`config.mk`:
```
export PLATFORM = asap7
export DESIGN_NAME = gmii_tx_framer
export DESIGN_NICKNAME = d
export VERILOG_FILES = /design/src/rtl/gmii_tx_pkg.sv /design/src/rtl/crc32_d8.sv /design/src/rtl/gmii_tx_framer.sv
export SDC_FILE = /design/constraint.sdc
export NUM_CORES = 1
export LEC_CHECK = 0
export ABC_AREA = 1
export ABC_CLOCK_PERIOD_IN_PS = 390
export BUFFER_PORTS_ARGS = -buffer_cell BUFx2_ASAP7_75t_R
export CAP_MARGIN = 15
export CORE_MARGIN = 1
export CORE_UTILIZATION = 30
export CORNER = BC
export CTS_BUF_LIST = BUFx4_ASAP7_75t_R
export CTS_CLUSTER_DIAMETER = 50
export DETAILED_ROUTE_END_ITERATION = 10
export SLEW_MARGIN = 20
export SYNTH_ARGS = -nofsm -noshare
export SYNTH_HDL_FRONTEND = slang
export SYNTH_HIERARCHICAL = 1
export SYNTH_MINIMUM_KEEP_SIZE = 0
export SYNTH_SLANG_ARGS = --single-unit
```
`constraint.sdc`:
```
# times in ps, capacitances in fF
create_clock -name gmii_tx_clk -period 390 [get_ports gmii_tx_clk]
set_input_delay 39 -clock gmii_tx_clk [delete_from_list [all_inputs] [get_ports gmii_tx_clk]]
set_output_delay 39 -clock gmii_tx_clk [all_outputs]
set_load 2 [all_outputs]
```
`src/rtl/gmii_tx_pkg.sv`:
```
// Shared types and constants for the GMII transmit framer.
// Padding to MIN_FRAME is built only when GMII_TX_PAD_EN is defined.
package gmii_tx_pkg;

  typedef enum logic [2:0] {
    S_IDLE,
    S_PRE,
    S_SFD,
    S_DATA,
    S_PAD,
    S_FCS,
    S_IFG
  } state_t;

  localparam logic [7:0]  PREAMBLE_BYTE = 8'h55;
  localparam logic [7:0]  SFD_BYTE      = 8'hD5;
  localparam logic [31:0] CRC_INIT      = 32'hFFFF_FFFF;
  localparam logic [31:0] CRC_POLY      = 32'h04C1_1DB7;
  localparam int          PRE_LEN       = 7;
  localparam logic [10:0] CNT_MAX       = 11'd2047;

  // Bit reversal, used to derive the LSB-first form of CRC_POLY.
  function automatic logic [31:0] rev32(input logic [31:0] v);
    logic [31:0] r;
    for (int i = 0; i < 32; i++) r[i] = v[31-i];
    return r;
  endfunction

endpackage

```
`src/rtl/crc32_d8.sv`:
```
// One-byte update of the Ethernet CRC-32 (LSB-first, reflected form).
// Purely combinational; the caller holds the running CRC register.
module crc32_d8
  import gmii_tx_pkg::*;
(
  input  logic [7:0]  data,
  input  logic [31:0] crc_in,
  output logic [31:0] crc_out
);

  localparam logic [31:0] POLY_R = rev32(CRC_POLY);

  // Shift eight data bits through the reflected LFSR.
  always_comb begin
    crc_out = crc_in ^ {24'h0, data};
    for (int i = 0; i < 8; i++) begin
      crc_out = crc_out[0] ? ((crc_out >> 1) ^ POLY_R)
                           : (crc_out >> 1);
    end
  end

endmodule

```
`src/rtl/gmii_tx_framer.sv`:
```
// GMII transmit framer: preamble, SFD, payload, optional pad, FCS, IFG.
// Define GMII_TX_PAD_EN to pad short frames up to MIN_FRAME bytes.
module gmii_tx_framer
  import gmii_tx_pkg::*;
#(
  parameter int IFG_BYTES = 12,
  parameter int MIN_FRAME = 60
) (
  input  logic       gmii_tx_clk,
  input  logic       sys_rst,
  input  logic [7:0] s_data,
  input  logic       s_valid,
  input  logic       s_last,
  output logic       s_ready,
  output logic [7:0] gmii_txd,
  output logic       gmii_tx_en,
  output logic       gmii_tx_er,
  output logic       frame_done,
  output logic       frame_abort
);

`ifdef GMII_TX_PAD_EN
  localparam bit PAD_EN = 1'b1;
`else
  localparam bit PAD_EN = 1'b0;
`endif

  localparam logic [10:0] MIN_CNT  = 11'(MIN_FRAME);
  localparam logic [10:0] PRE_LAST = 11'(PRE_LEN - 1);
  // The IDLE->PRE hop supplies the final idle byte of the gap.
  localparam logic [10:0] IFG_LAST = 11'(IFG_BYTES - 2);

  state_t      state, state_nx;
  logic [10:0] cnt, cnt_nx, cnt_inc;
  logic [31:0] crc, crc_nx, crc_upd, fcs;
  logic [7:0]  crc_din, txd_nx;
  logic        en_nx, er_nx, done_nx, abort_nx;

  assign s_ready = (state == S_DATA);
  assign fcs     = ~crc;
  assign crc_din = (state == S_DATA) ? s_data : 8'h00;
  assign cnt_inc = (cnt == CNT_MAX) ? cnt : cnt + 11'd1;

  crc32_d8 u_crc (
    .data    (crc_din),
    .crc_in  (crc),
    .crc_out (crc_upd)
  );

  // Next state and next registered GMII outputs.
  always_comb begin
    state_nx = state;
    cnt_nx   = cnt;
    crc_nx   = crc;
    txd_nx   = 8'h00;
    en_nx    = 1'b0;
    er_nx    = 1'b0;
    done_nx  = 1'b0;
    abort_nx = 1'b0;
    unique case (state)
      S_IDLE: begin
        if (s_valid) begin
          state_nx = S_PRE;
          cnt_nx   = '0;
          crc_nx   = CRC_INIT;
        end
      end
      S_PRE: begin
        txd_nx = PREAMBLE_BYTE;
        en_nx  = 1'b1;
        cnt_nx = cnt + 11'd1;
        if (cnt == PRE_LAST) state_nx = S_SFD;
      end
      S_SFD: begin
        txd_nx   = SFD_BYTE;
        en_nx    = 1'b1;
        cnt_nx   = '0;
        state_nx = S_DATA;
      end
      S_DATA: begin
        en_nx = 1'b1;
        if (s_valid) begin
          txd_nx = s_data;
          crc_nx = crc_upd;
          cnt_nx = cnt_inc;
          if (s_last) begin
            if (PAD_EN && (cnt_inc < MIN_CNT)) begin
              state_nx = S_PAD;
            end else begin
              state_nx = S_FCS;
              cnt_nx   = '0;
            end
          end
        end else begin
          er_nx    = 1'b1;
          abort_nx = 1'b1;
          cnt_nx   = '0;
          state_nx = S_IFG;
        end
      end
`ifdef GMII_TX_PAD_EN
      S_PAD: begin
        en_nx  = 1'b1;
        crc_nx = crc_upd;
        cnt_nx = cnt_inc;
        if (cnt_inc >= MIN_CNT) begin
          state_nx = S_FCS;
          cnt_nx   = '0;
        end
      end
`endif
      S_FCS: begin
        en_nx  = 1'b1;
        txd_nx = fcs[{cnt[1:0], 3'b000} +: 8];
        cnt_nx = cnt + 11'd1;
        if (cnt[1:0] == 2'd3) begin
          done_nx  = 1'b1;
          cnt_nx   = '0;
          state_nx = S_IFG;
        end
      end
      S_IFG: begin
        cnt_nx = cnt + 11'd1;
        if (cnt == IFG_LAST) state_nx = S_IDLE;
      end
      default: state_nx = S_IDLE;
    endcase
  end

  // State, counters, CRC and all GMII outputs are registered.
  always_ff @(posedge gmii_tx_clk or posedge sys_rst) begin
    if (sys_rst) begin
      state       <= S_IDLE;
      cnt         <= '0;
      crc         <= CRC_INIT;
      gmii_txd    <= 8'h00;
      gmii_tx_en  <= 1'b0;
      gmii_tx_er  <= 1'b0;
      frame_done  <= 1'b0;
      frame_abort <= 1'b0;
    end else begin
      state       <= state_nx;
      cnt         <= cnt_nx;
      crc         <= crc_nx;
      gmii_txd    <= txd_nx;
      gmii_tx_en  <= en_nx;
      gmii_tx_er  <= er_nx;
      frame_done  <= done_nx;
      frame_abort <= abort_nx;
    end
  end

endmodule

```
==> After elaboration in Yosys (flattened, before gate mapping) <==
Index checks and enable logic that the tools add are counted.
{ "totals": {"register_bits": 57, "elab_cells": 75, "inputBits": 12} }
{ "classes": {"reduce_logical": 8, "n_eq_ne": 16, "shift": 1, "add_sub_neg": 1, "n_mux": 32, "bitwise": 10} }
{ "ops": {"columns": ["op", "n"], "rows": [
  ["2-to-1 mux 32 bit", 10],
  ["NOT 13 -> 14 bit", 8],
  ["one-hot mux 32 bit (2 select lines)", 1],
  ["2-to-1 mux 11 bit", 5],
  ["one-hot mux 11 bit (5 select lines)", 1],
  ["NOT 32 bit", 1],
  ["one-hot mux 8 bit (4 select lines)", 1],
  ["indexed part select 32 x 6 -> 8 bit", 1],
  ["bitwise XOR 32 x 8 -> 32 bit", 1],
  ["2-to-1 mux 3 bit", 6],
  ["one-hot mux 3 bit (6 select lines)", 1],
  ["2-to-1 mux 8 bit", 2],
  ["adder 11 x 1 -> 11 bit (second input constant)", 1],
  ["== test 11 bit (second input constant)", 1],
  ["== test 11 x 3 -> 1 bit (second input constant)", 1],
  ["== test 11 x 4 -> 1 bit (second input constant)", 1],
  ["!= test 2 bit (second input constant)", 5],
  ["== test 3 x 2 -> 1 bit (second input constant)", 2],
  ["== test 3 bit (second input constant)", 2],
  ["AND reduction 3 bit", 2],
  ["2-to-1 mux 1 bit", 5],
  ["AND reduction 5 bit", 1],
  ["nonzero test 5 bit", 1],
  ["!= test 4 bit (second input constant)", 1],
  ["other kinds (7)", 7]
]} }

==> Depth between registers and ports, before layout <==
Gate-level depths: netlist (run 1).
{ "logic_depth": {"ltp_word": 21, "mapped_depth": 13, "depth_no_buf": 11} }

==> Hierarchy <==
The synthesis (run 1) kept the hierarchy.
{ "modules_own_cells": {"columns": ["module", "instances", "area_each_um2", "cells_per_inst"], "rows": [
  ["gmii_tx_framer", 1, 52.255, 402],
  ["crc32_d8", 1, 17.452, 133]
]} }

==> Worst setup path before layout (run 1) <==
Ideal clock, no wire load.
{ "synth_timing": {"path_type": "register to register", "from": "reg state[2]", "to": "reg crc[26]", "stages_incl_launch_ff": 12, "required_time_ps": 375.2, "t_arrival_ps": 291.2, "setup_ps": 14.8, "path_slack_ps": 84.0, "path_buffers": 2, "period_less_slack_ps": 306.0, "path_cell_list": "DFFASRHQNx1 -> BUFx6f -> INVx5 -> NOR3x2 -> BUFx2 -> AND2x2 -> XOR2x2 -> XOR2x2 -> XNOR2x2 -> XOR2x2 -> OA21x2 -> AO21x1"} }
{ "synth_via": {"elab_cells_between_ends": 24, "cone_classes": "eq/ne (3); mux (11); bitwise (7); reduce/logical (3)"} }
{ "synth_lines": {"columns": ["element", "line_no", "source"], "rows": [
  ["start, declared", "gmii_tx_framer.sv:33", "state_t state, state_nx;"],
  ["start signal, assigned", "gmii_tx_framer.sv:142", "state <= state_nx;"],
  ["== test 3 x 2 -> 1 bit *", null, null],
  ["via s_ready", "gmii_tx_framer.sv:14", "output logic s_ready,"],
  ["2-to-1 mux 8 bit *", "gmii_tx_framer.sv:41", "assign crc_din = (state == S_DATA) ? s_data : 8'h00;"],
  ["via crc_din[0]", "gmii_tx_framer.sv:36", "logic [7:0] crc_din, txd_nx;"],
  ["bitwise XOR 32 x 8 -> 32 bit *", "crc32_d8.sv:15", "crc_out = crc_in ^ {24'h0, data};"],
  ["2-to-1 mux 32 bit * (7 in a row)", "crc32_d8.sv:17", "crc_out = crc_out[0] ? ((crc_out >> 1) ^ POLY_R)"],
  ["NOT 13 -> 14 bit (no source line)", null, null],
  ["2-to-1 mux 32 bit *", "crc32_d8.sv:17", null],
  ["via crc_upd[26]", "gmii_tx_framer.sv:35", "logic [31:0] crc, crc_nx, crc_upd, fcs;"],
  ["2-to-1 mux 32 bit *", "gmii_tx_framer.sv:82", "if (s_valid) begin"],
  ["one-hot mux 32 bit (2 select lines) *", "gmii_tx_framer.sv:60", "unique case (state)"],
  ["end signal, assigned", "gmii_tx_framer.sv:144", "crc <= crc_nx;"],
  ["end, declared", "gmii_tx_framer.sv:35", null]
]} }
Mark *: on every way through the listed nets, which the timed path passes. The rest lies on a longest branch. The select of a mux whose other input is x is not followed.
A chain may end at the register's enable or synchronous reset.

==> Worst setup path after layout (run 1) <==
{ "layout_timing": {"from": "reg state[2]", "to": "reg crc[26]"} }
{ "layout_via": {"elab_cells_between_ends": 24, "cone_classes": "eq/ne (3); mux (11); bitwise (7); reduce/logical (3)"} }
{ "layout_lines": {"columns": ["element", "line_no"], "rows": [
  ["== test 3 x 2 -> 1 bit *", "gmii_tx_framer.sv:41"],
  ["2-to-1 mux 8 bit *", "gmii_tx_framer.sv:41"],
  ["via crc_din[0]", "gmii_tx_framer.sv:36"],
  ["bitwise XOR 32 x 8 -> 32 bit *", "crc32_d8.sv:15"],
  ["2-to-1 mux 32 bit * (7 in a row)", "crc32_d8.sv:17"],
  ["NOT 13 -> 14 bit (no source line)", null],
  ["2-to-1 mux 32 bit *", "crc32_d8.sv:17"],
  ["via crc_upd[26]", "gmii_tx_framer.sv:35"],
  ["2-to-1 mux 32 bit *", "gmii_tx_framer.sv:82"],
  ["one-hot mux 32 bit (2 select lines) *", "gmii_tx_framer.sv:60"]
]} }
Marks and branches as above.

==> results of run 1 <==
==> placed cells by master (no fill, tap or decap), drive strengths merged, types with 2 or more instances in the layout <==
| cell type | Yosys | routed |
|---|---|---|
| AO21 | 44 | 44 |
| AOI21 | 28 | 28 |
| NAND2 | 66 | 66 |
| OA21 | 48 | 48 |
| XNOR2 | 16 | 16 |
| OAI21 | 29 | 29 |
| AO221 | 5 | 5 |
| AND2 | 12 | 12 |
| AND3 | 2 | 2 |
| INV | 86 | 93 |
| NAND3 | 4 | 4 |
| TIEHI | 1 | 57 |
| BUF | 21 | 39 |
| NOR2 | 46 | 46 |
| XOR2 | 59 | 59 |
| AO32 | 3 | 3 |
| NOR3 | 3 | 3 |
| DFFASRHQN | 57 | 57 |
| OAI22 | 2 | 2 |
==> registers in the layout, summed over array words and instances, names as in the netlist <==
signal       cells
crc             32
gmii_tx_en       1
cnt             11
frame_abort      1
gmii_txd         8
frame_done       1
state            3
==> through the flow <==
stage | hold slack [ps] | setup WS (ps) | area (µm²)
3_5_place_dp | 51.32 | 83.44 | 75.85
2_1_floorplan | 40.64 | 84.05 | 72.16
4_1_cts | 3.172 | 80.75 | 77.22
6_report | 4.100 | 79.04 | 77.22
3_3_place_gp | 51.35 | 85.99 | 75.85
5_1_grt | 1.345 | 71.60 | 77.22
==> area by class of cell <==
class / count / area share (%)
Timing Repair Buffer: 30 / 2.946
Tie cell: 57 / 3.229
Tap cell: 112 / 4.230
Clock buffer: 9 / 1.190
Multi-Input combinational cell: 370 / 54.68
Inverter: 86 / 5.155
Clock inverter: 7 / 0.5853
Sequential cell: 57 / 27.98
==> critical path, delay by kind of cell (launching register included) <==
kind,cells,cell delay (ps)
compound gates,2,28
simple gates,2,50
buf+inv,1,15
flops,1,54
xor+xnor,4,146
==> how the worst max path moves through the flow <==
stage / startpoint / end / slack (ps) / depth (start not counted)
5_1_grt: state[2]$_DFFE_PP0P_ / crc[23]$_DFFE_PP1P_ / 72 / 11
6_report: state[2]$_DFFE_PP0P_ / crc[26]$_DFFE_PP1P_ / 79 / 9
2_1_floorplan: state[2]$_DFFE_PP0P_ / crc[26]$_DFFE_PP1P_ / 84 / 11
4_1_cts: state[2]$_DFFE_PP0P_ / crc[26]$_DFFE_PP1P_ / 81 / 9
3_3_place_gp: state[2]$_DFFE_PP0P_ / crc[20]$_DFFE_PP1P_ / 86 / 11
3_5_place_dp: state[2]$_DFFE_PP0P_ / crc[26]$_DFFE_PP1P_ / 83 / 9
==> cell families after synthesis <==
kind of cell	Yosys count
DFF	57
AOI/OAI and AO/OA	161
other	1
xor gates and xnor gates	75
buffers and inverters	107
and+or+nand+nor	134
==> metal layers <==
| layer | routed length (µm) | part of all wire (%) | global-route usage (%) |
|---|---|---|---|
| M2 | 588 | 42 | 14.06 |
| M3 | 687 | 49 | 11.52 |
| M4 | 101 | 7.2 | 2.170 |
| M5 | 23 | 1.6 | 1.136 |
| M6 | 0 | 0 | 0 |
| M7 | 0 | 0 | 0 |
==> impl_metrics.toml, run 1 <==
[status]
status = "finished clean"

[synthesis]
synth_compound_area_share_pct = 24.60
synth.distinct_cells = 32
ys_warn_count = 33
synth_common_cells = "INVx1, NAND2x1, XOR2x2, DFFASRHQNx1, OA21x2"
synth.most_common_cell = "INVx1"
synth.yosys.seq_area_share_pct = 31.00
ys_async_sr_fraction_pct = 100.0
synth_top_cell_area_share_pct = 31.00
synthTopCellsByArea = "DFFASRHQNx1, XOR2x2, NAND2x1"
synth-simple-area-share_pct = 18.70
yosysTopAreaCell = "DFFASRHQNx1"
syn_area_per_cell_um2 = 0.1303
synth_comb_area_leader = "compound AO/OA/AOI/OAI gates"
synth-adder-area-share_pct = 0
synthCells = 535
synth_area_um2 = 69.71
yosys.area_share.xor_xnor_pct = 17.28
ys.flop_type = "DFFASRHQNx1"
synth.ff_latch_count = 57

[timing]
fmax_mhz = 3216
finalCriticalPeriod_ps = 311.0
fin_skew_ps = 3.775
hold_violations = 0
tightest_slew_ps = 188.2
max_slew_margin_pct = 41.20
final-setup-viol-count = 0
fin_tns_setup_ps = 0
post-route-period-util_pct = 79.73
slew_viol_final = 0
rsz0062_at_grt = "false"

[worst_hold_path]
min_to = "gmii_txd[3]$_DFF_PP0_"
min_from = "s_data[3]"
min_path_type = "input pin to flip-flop"
min_delay_path_depth = 2

[detailed_routing]
dr.pass1.iters = 4
drt.antenna.violating_nets = 0
wirelength_um = 1401
via_per_inst = 6.282
drc = 0
via_count = 4573
wl_per_cell_um = 1.924
drt_iter0_drc = 34

[global_route]
overflow = 0
grt_use_total_pct = 5.918
grt_first_pass_wirelength_um = 2190
grt_max_degree = 41
grt_pass1_vias = 4054

[floorplanning]
dieArea_um2 = 297.3
rows = 56
start_util_pct = 30.38
fp.dieW_um = 17.24
core-area_um2 = 229.4
die_h_um = 17.24
ios = 25

[placement]
gp_congestion = 0.5671
dpl.hpwl_um = 1010
dp_cells = 712
portBuffers = 24

[cells_and_area]
n_antenna_cell = 0
area_delta_synth_final_pct = 10.77
multi_input_area_um2 = 42.22
fin_cells = 728
drive_gt1_share_pct = 32.63
nets = 623
final_util_pct = 33.66
fillers = 1144
regArea_um2 = 21.61

[clocking]
postCtsHoldBufs = 0
clock_path_buffers = 2
postCtsSetupRepairBufs = 0
clock_sinks = 57
clock_latency_ps = 48
cts_resized = 0
cts_tree = "done"
cts_root_buf = "BUFx4"
cts.clk_slew.worst_paths_ps = 16
cts_inserted_buffers = 9
htree_levels = 3

[critical_path]
slowest_stage = "DFFASRHQNx1"
worstPathCellList = "INVx5, NOR3x2, AND2x2, XOR2x2, XOR2x2, XNOR2x2, XOR2x2, OA21x2, AO21x1"
cp.required_ps = 425
path_max_fanout = 13
rr_worst_depth = 9
r2r_slack_ps = 79
critPathLaunchType = "flip-flop"
cp.arrival_ps = 346
worst_setup_path_end_kind = "flip-flop"
regToRegStartpoint = "state[2]$_DFFE_PP0P_"
cp_common_cell = "XOR2x2"
cpPeakStageDelay_ps = 54
crit_type = "flip-flop to flip-flop"
r2r_end = "crc[26]$_DFFE_PP1P_"

[job]
drv_cap = 0
Power of run 1 is not shown: default switching activity piles up to over one toggle a cycle in this logic, so the estimate is an artifact.
==> run 2, diff against run 1 <==
--- a/config.mk
+++ b/config.mk
@@ -5,8 +5,8 @@
 export SDC_FILE = /design/constraint.sdc
 export NUM_CORES = 1
 export LEC_CHECK = 0
-export ABC_AREA = 1
-export ABC_CLOCK_PERIOD_IN_PS = 390
+export ABC_AREA = 0
+export ABC_CLOCK_PERIOD_IN_PS = 289
 export BUFFER_PORTS_ARGS = -buffer_cell BUFx2_ASAP7_75t_R
 export CAP_MARGIN = 15
 export CORE_MARGIN = 1
==> constraint.sdc (replaced) <==
# times in ps, capacitances in fF
create_clock -name gmii_tx_clk -period 289 [get_ports gmii_tx_clk]
set_input_delay 28.9 -clock gmii_tx_clk [delete_from_list [all_inputs] [get_ports gmii_tx_clk]]
set_output_delay 28.9 -clock gmii_tx_clk [all_outputs]
set_load 2 [all_outputs]
==> run 2 against run 1 <==
Against the previous run:
- utilization rose by 2.1 points
- first-iteration DRC count rose to 3.3 times the previous value
- via count fell by 8.5%
==> impl_metrics.toml, run 2 <==
[detailed_routing]
wl_m4_um = 85
drc = 0
wl_per_cell_um = 1.938
dr.pass1.iters = 4
wl_m2_um = 480
wirelength_um = 1219
m3_wirelength_um = 614
via_per_inst = 6.655
drt_iter0_drc = 112
via_count = 4186
drt.antenna.violating_nets = 0

[synthesis]
synth.ff_latch_count = 57
synth_comb_area_leader = "XOR/XNOR gates"
synth_compound_area_share_pct = 18.31
ys_async_sr_fraction_pct = 100.0
synth-simple-area-share_pct = 18.01
yosys.area_share.xor_xnor_pct = 19.86
synth-adder-area-share_pct = 0
yosysTopAreaCell = "DFFASRHQNx1"
synthCells = 426
synth.yosys.seq_area_share_pct = 36.42
synth_common_cells = "XNOR2x2, INVx1, DFFASRHQNx1, OA21x2, OR3x1"
synth.distinct_cells = 35
syn_area_per_cell_um2 = 0.1393
synth_area_um2 = 59.33
synth.most_common_cell = "XNOR2x2"
ys.flop_type = "DFFASRHQNx1"
synth_top_cell_area_share_pct = 36.42
ys_warn_count = 33
synthTopCellsByArea = "DFFASRHQNx1, XNOR2x2, OA21x2"

[cells_and_area]
largest_reg_flops = 32
drive_gt1_share_pct = 43.83
largest-register = "crc"
layout_common_cells = "XNOR2x2, INVx1, DFFASRHQNx1, TIEHIx1, OA21x2"
nets = 535
n_antenna_cell = 0
final_common_cell = "XNOR2x2"
area_delta_synth_final_pct = 15.93
fin_cells = 629
reg_top3 = "crc x32, cnt x11, gmii_txd x8"

[timing]
fin_skew_ps = 2.766
fmax_mhz = 3535
hold_violations = 0
post-route-period-util_pct = 97.89
slew_viol_final = 0
max_slew_margin_pct = 45.34
tightest_slew_ps = 174.9
finalCriticalPeriod_ps = 282.9
final-setup-viol-count = 0

[placement]
dp_cells = 608
portBuffers = 24
dpl.hpwl_um = 860.3
gp_congestion = 0.5529

[clocking]
cts_root_buf = "BUFx4"
cts.clk_slew.worst_paths_ps = 15
cts_tree = "done"
clock_sinks = 57
htree_levels = 3
cts_inserted_buffers = 9
clock_latency_ps = 46
clock_path_buffers = 2

[status]
status = "finished clean"

[floorplanning]
start_util_pct = 30.80
core-area_um2 = 192.6
rows = 51
dieArea_um2 = 258.0
fp.dieW_um = 16.06
ios = 25
die_h_um = 16.06

[worst_hold_path]
min_path_type = "input pin to flip-flop"

[critical_path]
cp_common_cell = "XNOR2x2"
crit_type = "flip-flop to flip-flop"
cp.arrival_ps = 315
cp.required_ps = 321
cpPeakStageDelay_ps = 46
worst_setup_path_end_kind = "flip-flop"
slowest_stage = "DFFASRHQNx1"
r2r_slack_ps = 6
worstPathCellList = "INVx2, OR3x2, INVx4, AND2x4, XNOR2x2, XNOR2x2, XNOR2x2, XOR2x2, XNOR2x1, OR3x1, OA21x2"
critPathLaunchType = "flip-flop"
path_max_fanout = 8

[job]
drv_cap = 0

[global_route]
grt_pass1_vias = 3881
grt_max_degree = 42
grt_first_pass_wirelength_um = 1957
grt_use_total_pct = 5.916
overflow = 0

[pwr]
pwr-share-clk_pct = 7.0
p_leak_nw = 40.74
p_comb_share_pct = 76.8
intPower_mw = 1.818
ir_drop_mv = 10.90
p_sw_mw = 1.079
p_sw_share_pct = 37.23
seqPwrFrac_pct = 16.3
powerDensity_nw_per_um2 = 42130
power_mw = 2.897
run 2: per-layer routing:
layer / vias to the layer above / share of wire (%) / global-route usage (%)
M1: 1541 / - / -
M2: 2397 / 39 / 13.63
M3: 209 / 50 / 11.73
M4: 39 / 7.0 / 1.446
M5: 0 / 3.1 / 2.079
M6: 0 / 0 / 0
M7: - / 0 / 0
run 2: stage by stage:
stage | util (%) | setup TNS, ps | hold WS (ps) | setup WS (ps) | instance area (µm²)
2_1_floorplan | - | -76.08 | 34.27 | -20.25 | 61.98
3_3_place_gp | 34.69 | 0 | 45.05 | 5.697 | 66.81
3_5_place_dp | 34.69 | 0 | 45.43 | 2.313 | 66.81
4_1_cts | 35.46 | 0 | 1.514 | 0.9134 | 68.29
5_1_grt | 35.71 | -0.4134 | 0.4400 | -0.3115 | 68.77
6_report | 35.71 | 0 | 1.593 | 6.088 | 68.77
run 2: kinds of logic after synthesis:
family          count (synthesis)
flops                          57
xor+xnor                       73
simple gates                  118
compound gates                 96
buf+inv                        81
other cells                     1
run 2: power groups by stage:
stage / logic [mW] / registers (mW) / clock network (mW)
after floorplan: 1.96 / 0.471 / 0
after global placement: 2.18 / 0.478 / 0
after detailed placement: 2.19 / 0.479 / 0
after CTS: 2.19 / 0.472 / 0.206
after global routing: 2.30 / 0.476 / 0.215
final: 2.22 / 0.471 / 0.202
run 2: worst paths after layout:
| kind | cells past startpoint | end | startpoint |
|---|---|---|---|
| worst max register to register | 11 | crc[18]$_DFFE_PP1P_ | state[2]$_DFFE_PP0P_ |
| worst max-delay path | 11 | crc[18]$_DFFE_PP1P_ | state[2]$_DFFE_PP0P_ |
| max in group asynchronous | 3 | gmii_tx_en$_DFF_PP0_ | sys_rst |
| min in group asynchronous | 2 | gmii_txd[2]$_DFF_PP0_ | sys_rst |
| worst min-delay path | 2 | gmii_txd[1]$_DFF_PP0_ | s_data[1] |
| worst min register to register | 1 | cnt[9]$_DFFE_PP0P_ | cnt[9]$_DFFE_PP0P_ |
run 2: final cells by class:
cell class | instances | area, µm²
multi-input combinational | 287 | 33.52
timing repair buffer | 51 | 4.141
fill | 920 | 123.8
clock buffer | 10 | 1.021
tie | 57 | 2.493
tap | 102 | 2.974
sequential | 57 | 21.61
inverter | 60 | 2.697
clock inverter | 5 | 0.3208
run 2: what timing repair did:
item,CTS,global route
resized for setup,0,2
pin swaps,1,5
hold buffers,2,0
setup buffers,0,4
hold endpoints to repair,2,0
endpoints found under the setup margin,1,2
run 2: critical path, delay by kind of cell (launching register included):
kind / cells / cell delay (ps)
AOI/OAI and AO/OA: 1 / 15
and+or+nand+nor: 3 / 57
buffers and inverters: 2 / 18
xor gates and xnor gates: 5 / 131
DFF: 1 / 46
(Power assumes the default switching activity.)
==> run 3, diff against run 2 <==
--- a/config.mk
+++ b/config.mk
@@ -10,11 +10,12 @@
 export BUFFER_PORTS_ARGS = -buffer_cell BUFx2_ASAP7_75t_R
 export CAP_MARGIN = 15
 export CORE_MARGIN = 1
-export CORE_UTILIZATION = 30
+export CORE_UTILIZATION = 50
 export CORNER = BC
 export CTS_BUF_LIST = BUFx4_ASAP7_75t_R
 export CTS_CLUSTER_DIAMETER = 50
 export DETAILED_ROUTE_END_ITERATION = 10
+export PLACE_DENSITY = 0.69
 export SLEW_MARGIN = 20
 export SYNTH_ARGS = -nofsm -noshare
 export SYNTH_HDL_FRONTEND = slang
==> run 3 against run 2 <==
Against the previous run:
- sequential power about the same
- count of clock-buffer cells in the layout unchanged
- maximum frequency decreased by 0.12%
- critical endpoint is now crc[4]$_DFFE_PP1P_
- largest power group unchanged
==> impl_metrics.toml, run 3 (synthesis results as in run 2) <==
[clocking]
clock_path_buffers = 2
cts_tree = "done"
clock_sinks = 57
cts.clk_slew.worst_paths_ps = 15
clock_latency_ps = 47
cts_root_buf = "BUFx4"
htree_levels = 3
cts_inserted_buffers = 9

[global_route]
overflow = 0
grt_first_pass_wirelength_um = 1862
grt_use_total_pct = 8.889
grt_pass1_vias = 3644
grt_max_degree = 36

[floorplanning]
rows = 40
core-area_um2 = 117.2
dieArea_um2 = 166.2
ios = 25
start_util_pct = 50.61
die_h_um = 12.89
fp.dieW_um = 12.89

[critical_path]
r2r_end = "crc[4]$_DFFE_PP1P_"
regToRegStartpoint = "state[2]$_DFFE_PP0P_"
worst_setup_path_end_kind = "flip-flop"
cp.arrival_ps = 316
r2r_slack_ps = 6
path_max_fanout = 7
rr_worst_depth = 11
cp-startpoint = "state[2]$_DFFE_PP0P_"
cp.required_ps = 321
critPathLaunchType = "flip-flop"
crit_type = "flip-flop to flip-flop"
cp-endpoint = "crc[4]$_DFFE_PP1P_"

[cells_and_area]
regArea_um2 = 21.61
largest_reg_flops = 32
final_util_pct = 58.22
n_antenna_cell = 0
fillers = 647
multi_input_area_um2 = 33.46
layout_common_cells = "XNOR2x2, INVx1, DFFASRHQNx1, TIEHIx1, OA21x2"
drive_gt1_share_pct = 43.83
final_common_cell = "XNOR2x2"
largest-register = "crc"
final_area_um2 = 68.25
nets = 534
fin_cells = 607
reg_top3 = "crc x32, cnt x11, gmii_txd x8"
area_delta_synth_final_pct = 15.04

[timing]
hold_violations = 0
setup_slack_ps = 5.760
tightest_slew_ps = 84.97
max_slew_margin_pct = 73.45
fmax_mhz = 3531
fin_skew_ps = 4.008
slew_viol_final = 0
finalCriticalPeriod_ps = 283.2
post-route-period-util_pct = 98.01
rsz0062_at_grt = "false"
final-setup-viol-count = 0

[detailed_routing]
drt_iter0_drc = 71
wl_per_cell_um = 1.909
via_count = 4114
wirelength_um = 1159
drc = 0
dr.pass1.iters = 4
drt.antenna.violating_nets = 0
via_per_inst = 6.778

[placement]
dp_slack_ps = 5.041
dp_cells = 587
placed_area_um2 = 66.43
dpl.hpwl_um = 850.1
portBuffers = 24
gp_congestion = 0.5466

[status]
status = "finished clean"

[job]
drv_cap = 0

[pwr]
ir_drop_mv = 15.59
powerDensity_nw_per_um2 = 42330
p_leak_nw = 40.85

[worst_hold_path]
min_path_type = "input pin to flip-flop"
run 3: cell types whose count changed in the layout (fill, tap and decap cells not counted):
cell,previous run,this run
BUFx6f,1,4
AND2x4,3,2
BUFx2,26,27
BUFx3,24,19
AND2x2,15,16
INVx3,2,1
INVx4,1,3
run 3: critical path, stage by stage (launching register included):
cell         delay (ps)
DFFASRHQNx1          47
INVx2                 7
OR3x2                29
INVx4                10
BUFx6f               14
AND2x2               17
XNOR2x2              36
XNOR2x2              31
XNOR2x2              28
XNOR2x2              20
OR3x1                11
OA21x2               16
run 3: how the worst min path moves through the flow:
| stage | slack, ps | from | endpoint | cells after the start |
|---|---|---|---|---|
| 2_1_floorplan | 34 | s_data[1] | gmii_txd[1]$_DFF_PP0_ | 1 |
| 3_3_place_gp | 44 | cnt[9]$_DFFE_PP0P_ | cnt[9]$_DFFE_PP0P_ | 1 |
| 3_5_place_dp | 44 | cnt[9]$_DFFE_PP0P_ | cnt[9]$_DFFE_PP0P_ | 1 |
| 4_1_cts | 1 | s_data[1] | gmii_txd[1]$_DFF_PP0_ | 2 |
| 5_1_grt | 0.1 | s_data[1] | gmii_txd[1]$_DFF_PP0_ | 2 |
| 6_report | 2 | s_data[1] | gmii_txd[1]$_DFF_PP0_ | 2 |
run 3: final cells by class:
cell class,instances,area share [%]
Timing Repair Buffer,50,6.174
Clock buffer,10,1.495
Tap cell,80,3.418
Tie cell,57,3.653
Inverter,60,3.952
Multi-Input combinational cell,287,49.03
Clock inverter,6,0.6195
Sequential cell,57,31.66
run 3: power breakdown:
group	switching [mW]	leakage (nW)	internal, mW
sequential	0.0525	6.79	0.417
combinational	0.908	33.0	1.30
clock	0.119	1.04	0.0912
run 3: per-stage QoR:
step / power [mW] / setup TNS [ps] / hold WS, ps
6_report: 2.889 / 0 / 2.130
5_1_grt: 2.981 / 0 / 0.1396
4_1_cts: 2.881 / 0 / 1.089
3_5_place_dp: 2.668 / 0 / 43.94
3_3_place_gp: 2.661 / 0 / 43.97
2_1_floorplan: 2.433 / -76.08 / 34.27
run 3: per-layer routing:
layer | track usage (%) | wire, µm
M2 | 22.19 | 440
M3 | 16.98 | 555
M4 | 2.237 | 140
M5 | 2.261 | 23
M6 | 0 | 0
M7 | 0 | 0
run 3: what timing repair did:
| item | 4_1_cts | 5_1_grt |
|---|---|---|
| setup endpoints to repair | 0 | 4 |
| resized for setup | 0 | 1 |
| endpoints found under the hold margin | 7 | 0 |
| hold buffers | 3 | 0 |
| setup buffers | 0 | 1 |
